[src/rtl/alu_arbiter.sv]
// alu_arbiter: two-requester front end for a single combinational ALU.
// One operation is in flight at a time. The sequence is IDLE (accept),
// EXEC (ALU evaluates the latched operands) and RESP (hold the response
// until the owner takes it).
// Optional feature: define ALU_ARB_RR_EN to select round-robin arbitration
// on contention. Without it, requester 0 always wins contention.
module alu_arbiter #(
    parameter int XLEN = 32
) (
    input  logic            clk,
    input  logic            rst_n,

    // requester 0
    input  logic            req_valid_0,
    output logic            req_ready_0,
    input  logic [XLEN-1:0] req_a_0,
    input  logic [XLEN-1:0] req_b_0,
    input  logic [2:0]      req_ctrl_0,
    output logic            rsp_valid_0,
    input  logic            rsp_ready_0,
    output logic [XLEN-1:0] rsp_result_0,
    output logic [4:0]      rsp_flags_0,

    // requester 1
    input  logic            req_valid_1,
    output logic            req_ready_1,
    input  logic [XLEN-1:0] req_a_1,
    input  logic [XLEN-1:0] req_b_1,
    input  logic [2:0]      req_ctrl_1,
    output logic            rsp_valid_1,
    input  logic            rsp_ready_1,
    output logic [XLEN-1:0] rsp_result_1,
    output logic [4:0]      rsp_flags_1,

    // shared ALU; alu_result/alu_flags are combinational from alu_a/b/ctrl
    output logic [XLEN-1:0] alu_a,
    output logic [XLEN-1:0] alu_b,
    output logic [2:0]      alu_ctrl,
    input  logic [XLEN-1:0] alu_result,
    input  logic [4:0]      alu_flags
);

    localparam logic [1:0] IDLE = 2'd0;
    localparam logic [1:0] EXEC = 2'd1;
    localparam logic [1:0] RESP = 2'd2;

    logic [1:0]      state;
    logic [1:0]      state_next;
    logic            grant;        // winner this cycle (meaningful in IDLE)
    logic            grant_q;      // owner of the in-flight operation
    logic            accept;
    logic            rsp_ready_g;
    logic [XLEN-1:0] op_a;
    logic [XLEN-1:0] op_b;
    logic [2:0]      op_ctrl;
    logic [XLEN-1:0] rsp_result_q;
    logic [4:0]      rsp_flags_q;

`ifdef ALU_ARB_RR_EN
    logic            last_grant;   // requester granted on the previous accept
`endif

    // Pick the winner among the currently valid requesters.
    // NOTE: every combinational output gets a default first so no latch is inferred.
    always_comb begin
        grant = 1'b0;
        if (req_valid_0 && req_valid_1) begin
`ifdef ALU_ARB_RR_EN
            grant = ~last_grant;
`else
            grant = 1'b0;
`endif
        end else if (req_valid_1) begin
            grant = 1'b1;
        end
    end

    // Reset is folded in so that ready drops as soon as rst_n falls.
    assign accept      = rst_n && (state == IDLE) && (req_valid_0 || req_valid_1);
    assign req_ready_0 = accept && !grant;
    assign req_ready_1 = accept && grant;
    assign rsp_ready_g = grant_q ? rsp_ready_1 : rsp_ready_0;

    // Next-state logic for the IDLE -> EXEC -> RESP sequence.
    always_comb begin
        state_next = state;
        case (state)
            IDLE:    if (accept) state_next = EXEC;
            EXEC:    state_next = RESP;
            RESP:    if (rsp_ready_g) state_next = IDLE;
            default: state_next = IDLE;
        endcase
    end

    // State register.
    // NOTE: sequential state uses non-blocking assignments so every flop samples pre-edge values.
    always_ff @(posedge clk or negedge rst_n) begin
        if (!rst_n) begin
            state <= IDLE;
        end else begin
            state <= state_next;
        end
    end

    // Latch the winner's operands and identity on accept. The ALU ports
    // keep showing these values until the next accept.
    // NOTE: these registers drive output ports directly, so they are reset explicitly.
    always_ff @(posedge clk or negedge rst_n) begin
        if (!rst_n) begin
            op_a    <= '0;
            op_b    <= '0;
            op_ctrl <= 3'b000;
            grant_q <= 1'b0;
        end else if (accept) begin
            op_a    <= grant ? req_a_1    : req_a_0;
            op_b    <= grant ? req_b_1    : req_b_0;
            op_ctrl <= grant ? req_ctrl_1 : req_ctrl_0;
            grant_q <= grant;
        end
    end

`ifdef ALU_ARB_RR_EN
    // Remember the last accepted requester for round-robin fairness.
    always_ff @(posedge clk or negedge rst_n) begin
        if (!rst_n) begin
            last_grant <= 1'b1;
        end else if (accept) begin
            last_grant <= grant;
        end
    end
`endif

    // Capture the ALU output at the end of EXEC into the response register.
    always_ff @(posedge clk or negedge rst_n) begin
        if (!rst_n) begin
            rsp_result_q <= '0;
            rsp_flags_q  <= 5'b00000;
        end else if (state == EXEC) begin
            rsp_result_q <= alu_result;
            rsp_flags_q  <= alu_flags;
        end
    end

    assign alu_a    = op_a;
    assign alu_b    = op_b;
    assign alu_ctrl = op_ctrl;

    // Only the owner sees valid. Both ports show the shared response register.
    assign rsp_valid_0  = (state == RESP) && !grant_q;
    assign rsp_valid_1  = (state == RESP) &&  grant_q;
    assign rsp_result_0 = rsp_result_q;
    assign rsp_result_1 = rsp_result_q;
    assign rsp_flags_0  = rsp_flags_q;
    assign rsp_flags_1  = rsp_flags_q;

endmodule

[config.mk]
export PLATFORM = ihp-sg13g2
export DESIGN_NAME = alu_arbiter
export DESIGN_NICKNAME = d
export VERILOG_FILES = /design/src/rtl/alu_arbiter.sv
export SDC_FILE = /design/constraint.sdc
export NUM_CORES = 1
export LEC_CHECK = 0
export BUFFER_PORTS_ARGS = -buffer_cell sg13g2_buf_4
export CAP_MARGIN = 20
export CORE_MARGIN = 20
export CORE_UTILIZATION = 45
export DETAILED_ROUTE_END_ITERATION = 16
export HOLD_SLACK_MARGIN = 0.1
export PLACE_DENSITY = 0.8
export SLEW_MARGIN = 40
export SYNTH_ARGS = -nofsm -noshare
export SYNTH_HDL_FRONTEND = slang
export SYNTH_SLANG_ARGS = --single-unit
[constraint.sdc]
create_clock -name clk -period 1.2 [get_ports clk]
set_clock_uncertainty 0.2 [all_clocks]
set_input_delay 0.12 -clock clk [delete_from_list [all_inputs] [get_ports clk]]
set_output_delay 0.12 -clock clk [all_outputs]
set_load 0.01 [all_outputs]
# Yosys cells after proc, flatten, opt, wreduce, memory -nomap -nowiden

Index checks and enable logic that the tools add are counted.

Bits in registers: 107
Bits in latches: 0
RAM bits: 0
Bits in read-only memories: 0
Output and inout port bits: 145
Memories kept: 0

$add $sub $neg: 0
$mul: 0
Divide/modulo/power cells: 0
Magnitude comparators: 0
Eq/ne operators: 4
Shift-type cells: 0
Muxes and demuxes: 9
Bitwise operators: 0
Reductions and logical operators: 12

Operators by type and width:

| cell                                                                   | number |
|---|---|
| 32-bit 2-to-1 mux                                                      | 2 |
| 1-bit logical AND                                                      | 7 |
| 2-bit case mux with 3 select lines                                     | 1 |
| 2-bit 2-to-1 mux                                                       | 2 |
| 2-bit != test (second input constant)                                  | 2 |
| 1-bit 2-to-1 mux                                                       | 3 |
| 3-bit 2-to-1 mux                                                       | 1 |
| 2-bit by 1-bit equality test with 1-bit output (second input constant) | 1 |
| 2-bit equality test (second input constant)                            | 1 |
| 1-bit logical NOT                                                      | 2 |
| 2-bit logical NOT                                                      | 1 |
| 2-bit AND reduction                                                    | 1 |
| 1-bit logical OR                                                       | 1 |

# Logic depth before layout (Yosys ltp)

Gate-level depths: netlist of the first run.

Depth in word-level cells: 5
Depth in mapped cells: 5

# Worst setup path after synthesis of the first run

OpenSTA, ideal clock, no wires.

Kind: register to register
Start point: register state[1]
End point: register grant_q
Library setup time: 122 ps
Data arrival time: 742 ps
Setup slack: 136 ps
Cell stages (with the launch flop): 5
Buffers on the path: 2
Clock period less this slack: 1064 ps
Path through: dfrbpq_1 nor4_2 buf_8 buf_16 mux2_1

Word-level cells in the longest chain between the ends: 3

RTL lines:

| element                        | RTL line | source |
|---|---|---|
| from (decl)                    | 47       | `logic [1:0] state;` |
| from (signal assigned)         | 101      | `state <= state_next;` |
| 2-bit logical NOT              | 79       | `assign accept = rst_n && (state == IDLE) && (req_valid_0 \|\| req_valid_1);` |
| 1-bit logical AND (2 in a row) | 79       |  |
| to (signal assigned)           | 118      | `grant_q <= grant;` |
| to (decl)                      | 50       | `logic grant_q;` |

Every way passes these cells.
A chain may end at the register's enable or synchronous reset.

# Worst setup path in the final report of the first run

Start point: register state[1]
End point: output req_ready_0

Word-level cells in the longest chain between the ends: 4

RTL lines:

| element                        | RTL line | source |
|---|---|---|
| 2-bit logical NOT              | 79       |  |
| 1-bit logical AND (2 in a row) | 79       |  |
| 1-bit logical AND              | 80       | `assign req_ready_0 = accept && !grant;` |
| to (decl)                      | 15       | `output logic req_ready_0,` |

Every way passes these cells.

==> results of run 1 <==
==> power groups by stage <==
| stage | clock network [mW] | registers [mW] | logic (mW) |
|---|---|---|---|
| floorplan | 0 | 8.17 | 2.38 |
| global placement | 0 | 8.04 | 5.99 |
| detailed placement | 0 | 8.08 | 6.09 |
| CTS | 3.04 | 8.09 | 6.52 |
| global route | 3.19 | 8.34 | 7.41 |
| finish | 3.05 | 8.22 | 7.07 |
==> worst min-delay path, delay by kind of cell <==
family	cells	cell delay (ns)
buffers and inverters	4	0.26
AND/OR/NAND/NOR	1	0.04
multiplexers	1	0.09
==> per-layer routing <==
metal | global-route usage | share of wire
Metal5 | 0 | 0.000029
Metal4 | 0.00473 | 0.028
Metal2 | 0.322 | 0.55
Metal3 | 0.181 | 0.42
==> registers in the layout (all words and copies together), names as in the netlist <==
name,count
rsp_result_0,32
alu_b,32
alu_a,32
rsp_flags_0,5
alu_ctrl,3
state,2
grant_q,1
==> timing repair <==
action                                 CTS  global route
hold buffers                           141            42
pin swaps                                2             2
endpoints found under the hold margin  115            42
setup buffers                           10             8
setup endpoints to repair               26            84
resized for setup                       12            28
==> final cells by class <==
cell class	count	area (um2)
clock buffers	17	749
clock inverters	5	27.2
fillers	446	2220
inverters	3	18.1
multi-input cells	183	3270
flip-flops and latches	107	5250
repair buffers	568	8810
==> Yosys cell counts <==
cell	n	area, um2
and2_1	1	9.07
buf_1	37	269
buf_16	15	680
buf_2	1	9.07
buf_8	4	94.3
dfrbpq_1	107	5240
inv_1	2	10.9
inv_2	1	7.26
mux2_1	173	3140
nand2b_1	1	9.07
nor2_1	2	14.5
nor2_2	1	10.9
nor2b_1	1	9.07
nor2b_2	2	25.4
nor4_2	1	21.8
o21ai_1	1	9.07
==> path summary, 6_finish.rpt <==
path,to,startpoint,cells after the start
worst max-delay path,req_ready_0,state[1]$_DFFE_PN0P_,4
worst min-delay path,alu_a[5]$_DFFE_PN0P_,rst_n,6
worst max register to register,alu_a[14]$_DFFE_PN0P_,state[1]$_DFFE_PN0P_,6
worst min register to register,alu_a[5]$_DFFE_PN0P_,alu_a[5]$_DFFE_PN0P_,1
max in group asynchronous,alu_b[23]$_DFFE_PN0P_,rst_n,4
min in group asynchronous,state[1]$_DFFE_PN0P_,rst_n,3
==> cells by family (layout without fill, tap and decap cells) <==
family          count (synthesis)  after routing  synth area share
buf+inv                        60            593             0.112
flops                         107            107             0.548
simple gates                    9              9            0.0104
compound gates                  1              1          0.000949
mux                           173            173             0.328
==> results.py, run 1 <==
metrics = {
    "power": {
        "switching_share": 0.245,
        "vdd_drop_max_mv": 10.7,
        "p_sw_mw": 4.50,
        "p_seq_frac": 0.448,
        "p_clk_frac": 0.166,
        "p_comb_frac": 0.386,
        "p_int_mw": 13.8,
        "powerDensity_mw_per_mm2": 1010,
        "p_leak_nw": 423,
        "finalPower_mw": 18.3,
    },
    "synth": {
        "synthesis.area_mm2": 0.00956,
        "avgSynthCellArea_um2": 27.3,
        "ys_seq_elements": 107,
        "yosysWarnings": 1,
        "synthCells": 350,
        "synth_fp_nets": 527,
        "yosysUniqueCellTypes": 16,
        "synth_seq_area_share": 0.548,
    },
    "layout": {
        "final_core_util": 0.891,
        "final_area_mm2": 0.0181,
        "layout.cells.most_common_list": "buf_4 (319), dlygate4sd3_1 (174), mux2_1 (173)",
        "areaGrowthSynthToFinish_pct": 89.5,
        "final_cells": 883,
        "antenna_cells": 0,
        "drive_above_1_share": 0.437,
        "final_nets": 1057,
        "final_common_cell": "buf_4",
    },
    "outcome": {
        "violations": "fanout limit, setup timing",
        "status": "finished with violations",
    },
    "placement": {
        "placed_cells": 672,
        "dp_hpwl_mm": 21.7,
        "post_dp_cell_area_mm2": 0.0140,
        "place_ws_ns": -0.158,
        "gp_congestion": 0.628,
        "portBuffers": 321,
    },
    "drt": {
        "ant_nets": 0,
        "route.metal4.wl_um": 961,
        "wl_metal2_mm": 19.2,
        "drtPass1Iterations": 4,
        "routed_wl_mm": 34.7,
        "vias_per_cell": 5.58,
        "drc": 0,
        "wl_per_cell_um": 39.3,
        "dr_wl_metal3_mm": 14.6,
        "vias": 4923,
        "drt_iter0_drc": 395,
    },
    "global_routing": {
        "antenna_found_initial": 0,
        "track_usage": 0.123,
        "grt_pass1_vias": 5091,
        "grt_max_degree": 17,
        "grt-ovfl-total": 0,
        "grt_pass1_wl_mm": 45.2,
    },
    "clocking": {
        "clk_pin_slew_ns": 0.03,
        "insertion_delay_ns": 0.29,
        "htree_levels": 4,
        "cts_made_buffers": 17,
        "cts_root_buf": "buf_8",
        "clockBufferDepth": 2,
        "cts_num_sinks": 107,
        "tritoncts": "built",
    },
    "critical_path": {
        "crit_family": "simple AND/OR/NAND/NOR gates",
        "slowest_stage": "dfrbpq_2",
        "critPathBufInv": 2,
        "max_stage_delay_ns": 0.19,
        "worstPathCellList": "nor4_2, buf_4, nor2b_2, buf_8",
        "worstSetupEndpointType": "output pin",
        "r2r_setup_slack_ns": -0.04,
        "critical_path_class": "reg2out",
        "arrival_ns": 1.01,
        "start_kind": "register",
        "critPathRequiredTime_ns": 0.88,
        "crit_fanout": 5,
    },
    "timing": {
        "drv_slew": 0,
        "drv_fanout": 1,
        "fmax_ghz": 0.754,
        "finalHoldViolCount": 0,
        "worst_pin_slew_ns": 0.241,
        "setup_viol": 23,
        "setup_slack_ns": -0.127,
        "rsz0062_at_grt": "true",
        "timing.final.crit_share": 1.11,
        "whs_ns": 0.0770,
        "tns_ns": -0.578,
        "max-slew-margin-rel": 0.904,
        "min_period_ns": 1.33,
    },
    "floorplan": {
        "placementRows": 37,
        "coreArea_mm2": 0.0203,
        "die_height_um": 186,
        "dieWidth_um": 186,
        "die_area_mm2": 0.0345,
        "start_util": 0.470,
        "num_io_pins": 322,
        "tap-cell-count": 0,
    },
    "job": {
        "drv_cap": 0,
    },
    "worst_hold_path": {
        "hold_path_class": "in2reg",
    },
}
No activity file was read; power rests on OpenSTA's default activity.
==> run 2, diff against run 1 <==
--- a/config.mk
+++ b/config.mk
@@ -5,13 +5,13 @@
 export SDC_FILE = /design/constraint.sdc
 export NUM_CORES = 1
 export LEC_CHECK = 0
+export ABC_AREA = 1
 export BUFFER_PORTS_ARGS = -buffer_cell sg13g2_buf_4
 export CAP_MARGIN = 20
-export CORE_MARGIN = 20
 export CORE_UTILIZATION = 45
 export DETAILED_ROUTE_END_ITERATION = 16
-export HOLD_SLACK_MARGIN = 0.1
-export PLACE_DENSITY = 0.8
+export HOLD_SLACK_MARGIN = 0.05
+export PLACE_DENSITY = 0.78
 export SLEW_MARGIN = 40
 export SYNTH_ARGS = -nofsm -noshare
 export SYNTH_HDL_FRONTEND = slang
==> run 2 against run 1 <==
  * The run ends with hold timing, fanout limit, setup timing unresolved
  * Non-clock buffer count increased by 28
  * Critical path depth increased by 3
  * Sequential share of layout area decreased by 0.86 points
  * Synthesized cell count increased by 85%
  * Critical path type unchanged
  * Largest cell class unchanged
==> results.py, run 2 <==
metrics = {
    "power": {
        "p_int_mw": 13.3,
        "switching_share": 0.263,
        "p_seq_frac": 0.453,
        "powerDensity_mw_per_mm2": 968,
        "vdd_drop_max_mv": 14.5,
        "p_sw_mw": 4.74,
        "p_clk_frac": 0.169,
        "p_comb_frac": 0.378,
        "p_leak_nw": 474,
    },
    "outcome": {
        "status": "finished with violations",
        "violations": "hold timing, fanout limit, setup timing",
    },
    "timing": {
        "worst_pin_slew_ns": 0.246,
        "tns_ns": -0.206,
        "setup_slack_ns": -0.0687,
        "whs_ns": -0.145,
        "max-slew-margin-rel": 0.902,
        "drv_fanout": 1,
        "fmax_ghz": 0.788,
        "setup_viol": 7,
        "rsz0062_at_grt": "true",
        "min_period_ns": 1.27,
        "finalHoldViolCount": 1,
        "drv_slew": 0,
        "timing.final.crit_share": 1.06,
    },
    "job": {
        "drv_cap": 0,
    },
    "critical_path": {
        "r2r-start": "state[1]$_DFFE_PN0P_",
        "worstSetupEndpointType": "output pin",
        "crit_fanout": 2,
        "start_kind": "register",
        "arrival_ns": 0.95,
        "critical_path_class": "reg2out",
        "critPathRequiredTime_ns": 0.88,
        "r2r_setup_slack_ns": -0.02,
        "ff2ff_path_depth": 9,
        "timing.rr.end": "state[1]$_DFFE_PN0P_",
    },
    "drt": {
        "route.metal4.wl_mm": 2.56,
        "drtPass1Iterations": 7,
        "wl_per_cell_um": 32.1,
        "routed_wl_mm": 38.1,
        "ant_nets": 0,
        "vias": 6712,
        "vias_per_cell": 5.65,
        "wl_metal2_mm": 21.1,
        "dr_wl_metal3_mm": 14.4,
        "drt_iter0_drc": 530,
        "drc": 0,
    },
    "clocking": {
        "insertion_delay_ns": 0.29,
        "cts_num_sinks": 107,
        "cts_made_buffers": 17,
        "clk_pin_slew_ns": 0.03,
        "clockBufferDepth": 2,
        "tritoncts": "built",
        "cts_root_buf": "buf_8",
        "htree_levels": 4,
    },
    "synth": {
        "yosys-top-cells-area": "dfrbpq_1 (50%), nand2_1 (22%), mux2_1 (6.5%), nand3_1 (6.0%), buf_8 (4.5%)",
        "synth_top_area_share": 0.504,
        "yosysWarnings": 1,
        "avgSynthCellArea_um2": 16.0,
        "yosysMostFrequentCell": "nand2_1",
        "ys_seq_elements": 107,
        "synthCells": 649,
        "synth_fp_nets": 826,
        "yosysTopAreaCell": "dfrbpq_1",
        "synthTopCellsByCount": "nand2_1 (318), dfrbpq_1 (107), nand3_1 (69), buf_1 (39), mux2_1 (37)",
        "synthesis.area_mm2": 0.0104,
        "yosysUniqueCellTypes": 19,
        "synth_seq_area_share": 0.504,
        "synth_ff_type": "dfrbpq_1",
    },
    "placement": {
        "gp_congestion": 0.605,
        "portBuffers": 321,
        "placed_cells": 977,
        "dp_hpwl_mm": 24.0,
    },
    "global_routing": {
        "grt_pass1_vias": 6599,
        "track_usage": 0.140,
        "grt_max_degree": 17,
        "grt_pass1_wl_mm": 53.5,
        "antenna_found_initial": 0,
        "grt-ovfl-total": 0,
    },
    "layout": {
        "antenna_cells": 0,
        "areaGrowthSynthToFinish_pct": 79.5,
        "final_core_util": 0.835,
        "drive_above_1_share": 0.361,
        "layout.cells.most_common_list": "buf_4 (332), nand2_1 (316), dlygate4sd3_1 (172)",
        "final_cells": 1187,
        "final_common_cell": "buf_4",
        "final_nets": 1361,
    },
    "floorplan": {
        "die_area_mm2": 0.0350,
        "start_util": 0.465,
        "dieWidth_um": 187,
        "num_io_pins": 322,
        "placementRows": 39,
        "tap-cell-count": 0,
        "die_height_um": 187,
        "coreArea_mm2": 0.0224,
    },
    "worst_hold_path": {
        "hold_path_class": "in2async",
    },
}
## run 2: critical path, cell delays in order (launching register included)
cell      delay [ns]
dfrbpq_2        0.19
nor2_2          0.07
nand2_2         0.05
nor2_2          0.08
buf_8           0.09
nand2_2         0.06
inv_2           0.04
buf_8           0.07
## run 2: what timing repair did
action | in CTS | in global routing
hold endpoints to repair | 110 | 6
pin swaps | 3 | 5
resized for setup | 14 | 42
setup buffers | 7 | 8
setup endpoints to repair | 2 | 81
hold buffers | 175 | 4
## run 2: power groups by stage
stage	Clock (mW)	Sequential, mW	Combinational (mW)
final	3.05	8.18	6.83
after global routing	3.20	8.31	7.23
after CTS	3.05	8.07	6.47
after detailed placement	0	8.08	5.94
after global placement	0	8.05	5.86
after floorplan	0	8.17	2.33
## run 2: area by class of cell
class | instances | area [um2]
timing repair buffer | 596 | 8630
sequential | 107 | 5250
multi-input combinational | 457 | 3980
fill | 731 | 3690
clock buffer | 17 | 749
inverter | 5 | 38.1
clock inverter | 5 | 27.2
## run 2: worst max-delay path by stage
stage                                    start               endpoint  slack (ns)
after floorplan           state[0]$_DFFE_PN0P_   alu_a[0]$_DFFE_PN0P_        0.18
final                     state[1]$_DFFE_PN0P_            req_ready_1       -0.07
after global placement                   rst_n  alu_a[16]$_DFFE_PN0P_        0.07
after global routing      state[1]$_DFFE_PN0P_            req_ready_1       -0.13
after CTS                 state[0]$_DFFE_PN0P_            req_ready_1       -0.07
after detailed placement  state[0]$_DFFE_PN0P_  alu_b[26]$_DFFE_PN0P_        0.04
## run 2: kinds of logic (layout without fill, tap and decap cells)
| group | after synthesis | count (layout) | share of synthesized area |
|---|---|---|---|
| AND/OR/NAND/NOR | 420 | 420 | 0.316 |
| flip-flops | 107 | 107 | 0.504 |
| buffers and inverters | 85 | 623 | 0.116 |
| multiplexers | 37 | 37 | 0.0645 |
## run 2: routing by layer
metal	part of all wire	vias up	GRT usage
Metal2	0.55	3206	0.392
Metal3	0.38	333	0.182
Metal4	0.067	2	0.00963
Metal5	0.000026	-	0
Metal1	-	3171	-
## run 2: metrics by stage
stage | setup WS [ns] | cell area, um2 | total power, mW
floorplan | 0.184 | 10400 | 10.5
global placement | 0.0723 | 14700 | 13.9
detailed placement | 0.0407 | 14700 | 14.0
CTS | -0.0674 | 18500 | 17.6
global route | -0.131 | 18700 | 18.7
finish | -0.0687 | 18700 | 18.1
==> run 3, diff against run 2 <==
--- a/config.mk
+++ b/config.mk
@@ -8,6 +8,7 @@
 export ABC_AREA = 1
 export BUFFER_PORTS_ARGS = -buffer_cell sg13g2_buf_4
 export CAP_MARGIN = 20
+export CORE_MARGIN = 22
 export CORE_UTILIZATION = 45
 export DETAILED_ROUTE_END_ITERATION = 16
 export HOLD_SLACK_MARGIN = 0.05
==> run 3 against run 2 <==
  * The flow finishes with violations (fanout limit, setup timing)
  * Critical endpoint is now req_ready_0
  * Total power rose by 0.34%
  * Die area rose by 9.9%
  * Fmax fell by 0.86%
  * Clock-buffer cell count did not move
  * Final cell count rose by 0.42%
  * Largest cell class unchanged
  * Combinational power rose by 1%
==> results.py, run 3 (synthesized netlist as in run 2, its figures left out) <==
metrics = {
    "critical_path": {
        "ff2ff_path_depth": 9,
        "crit_fanout": 3,
        "arrival_ns": 0.96,
        "start_kind": "register",
        "critical_path_class": "reg2out",
        "worstSetupEndpointType": "output pin",
        "critPathRequiredTime_ns": 0.88,
    },
    "global_routing": {
        "top_usage_layer": "Metal2",
        "grt_pass1_wl_mm": 56.0,
        "grt-ovfl-total": 0,
        "track_usage": 0.134,
        "antenna_found_initial": 0,
        "use_metal4": 0.0126,
        "grt_pass1_vias": 6729,
        "use_metal3": 0.185,
        "grt_util_metal2": 0.361,
        "grt_max_degree": 17,
    },
    "layout": {
        "n_fill_cell": 741,
        "layout.cells.most_common_list": "buf_4 (329), nand2_1 (310), dlygate4sd3_1 (175)",
        "drive_above_1_share": 0.358,
        "areaGrowthSynthToFinish_pct": 80.4,
        "final_common_cell": "buf_4",
        "final_nets": 1366,
        "antenna_cells": 0,
        "final_cells": 1192,
        "final_core_util": 0.818,
    },
    "drt": {
        "ant_nets": 0,
        "wl_per_cell_um": 32.7,
        "drt_iter0_drc": 463,
        "drtPass1Iterations": 5,
        "vias": 6678,
        "drc": 0,
        "routed_wl_mm": 39.0,
        "vias_per_cell": 5.60,
    },
    "placement": {
        "gp_congestion": 0.648,
        "placed_cells": 982,
        "portBuffers": 321,
        "dp_hpwl_mm": 24.9,
    },
    "clocking": {
        "cts_root_buf": "buf_8",
        "cts_num_sinks": 107,
        "htree_levels": 4,
        "clk_pin_slew_ns": 0.03,
        "tritoncts": "built",
        "insertion_delay_ns": 0.30,
        "clockBufferDepth": 2,
        "cts_made_buffers": 17,
    },
    "timing": {
        "setup_slack_ns": -0.0797,
        "min_period_ns": 1.28,
        "max-slew-margin-rel": 0.901,
        "worst_pin_slew_ns": 0.247,
        "timing.final.crit_share": 1.07,
        "drv_fanout": 1,
        "fmax_ghz": 0.781,
        "setup_viol": 13,
        "drv_slew": 0,
        "rsz0062_at_grt": "true",
        "finalHoldViolCount": 0,
    },
    "floorplan": {
        "coreArea_mm2": 0.0229,
        "die_height_um": 196,
        "tap-cell-count": 0,
        "dieWidth_um": 196,
        "die_area_mm2": 0.0384,
        "placementRows": 40,
        "start_util": 0.453,
        "num_io_pins": 322,
    },
    "power": {
        "p_leak_nw": 511,
        "vdd_drop_max_mv": 18.6,
        "powerDensity_mw_per_mm2": 966,
        "finalPower_mw": 18.1,
    },
    "job": {
        "drv_cap": 0,
    },
    "outcome": {
        "violations": "fanout limit, setup timing",
        "status": "finished with violations",
    },
    "worst_hold_path": {
        "hold_path_class": "in2async",
    },
}
==> run 3: cell type report <==
cell class	count	area, um2	area share
timing repair buffer	601	8710	0.464
clock buffer	17	749	0.0399
multi-input combinational	457	4000	0.213
inverter	5	36.3	0.00193
clock inverter	5	27.2	0.00145
sequential	107	5240	0.279
==> run 3: path summary, 6_finish.rpt <==
check	from	endpoint	slack, ns
worst max-delay path	state[1]$_DFFE_PN0P_	req_ready_0	-0.08
worst min-delay path	rst_n	rsp_flags_0[1]$_DFFE_PN0P_	0.07
worst max register to register	state[1]$_DFFE_PN0P_	alu_b[9]$_DFFE_PN0P_	-0.01
worst min register to register	alu_a[14]$_DFFE_PN0P_	alu_a[14]$_DFFE_PN0P_	0.09
max in group asynchronous	rst_n	alu_a[15]$_DFFE_PN0P_	0.32
min in group clk	rst_n	alu_a[19]$_DFFE_PN0P_	0.08
==> run 3: repair_timing <==
item,CTS,global route
endpoints found under the setup margin,50,79
hold endpoints to repair,112,4
gates resized for setup,23,39
hold buffers,175,4
setup buffers,13,4
pin swaps,5,5
==> run 3: per-stage QoR <==
stage / cell area, um2 / setup WS [ns] / TNS [ns] / hold WS (ns)
4_1_cts: 18600 / -0.107 / -0.248 / -0.168
6_report: 18800 / -0.0797 / -0.239 / 0.0691
3_5_place_dp: 14800 / -0.372 / -7.43 / 0.0842
2_1_floorplan: 10400 / 0.184 / 0 / 0.0170
3_3_place_gp: 14800 / 0.0593 / 0 / 0.0834
5_1_grt: 18800 / -0.126 / -1.87 / 0.0493
==> run 3: worst max-delay path: stages (launching register included) <==
cell	delay [ns]
dfrbpq_1	0.18
nor2_2	0.08
buf_1	0.09
nand2_2	0.08
buf_8	0.09
nor2_2	0.06
buf_8	0.09
==> run 3: report_power, final <==
group	internal, mW	switching (mW)	total, mW
clock	2.01	1.06	3.07
sequential	7.24	0.891	8.14
combinational	4.11	2.81	6.91
==> run 3: metal layers <==
metal / vias to the layer above / wire length, um
Metal1: 3188 / -
Metal2: 3206 / 21500
Metal5: - / 16
Metal3: 280 / 15300
Metal4: 4 / 2250
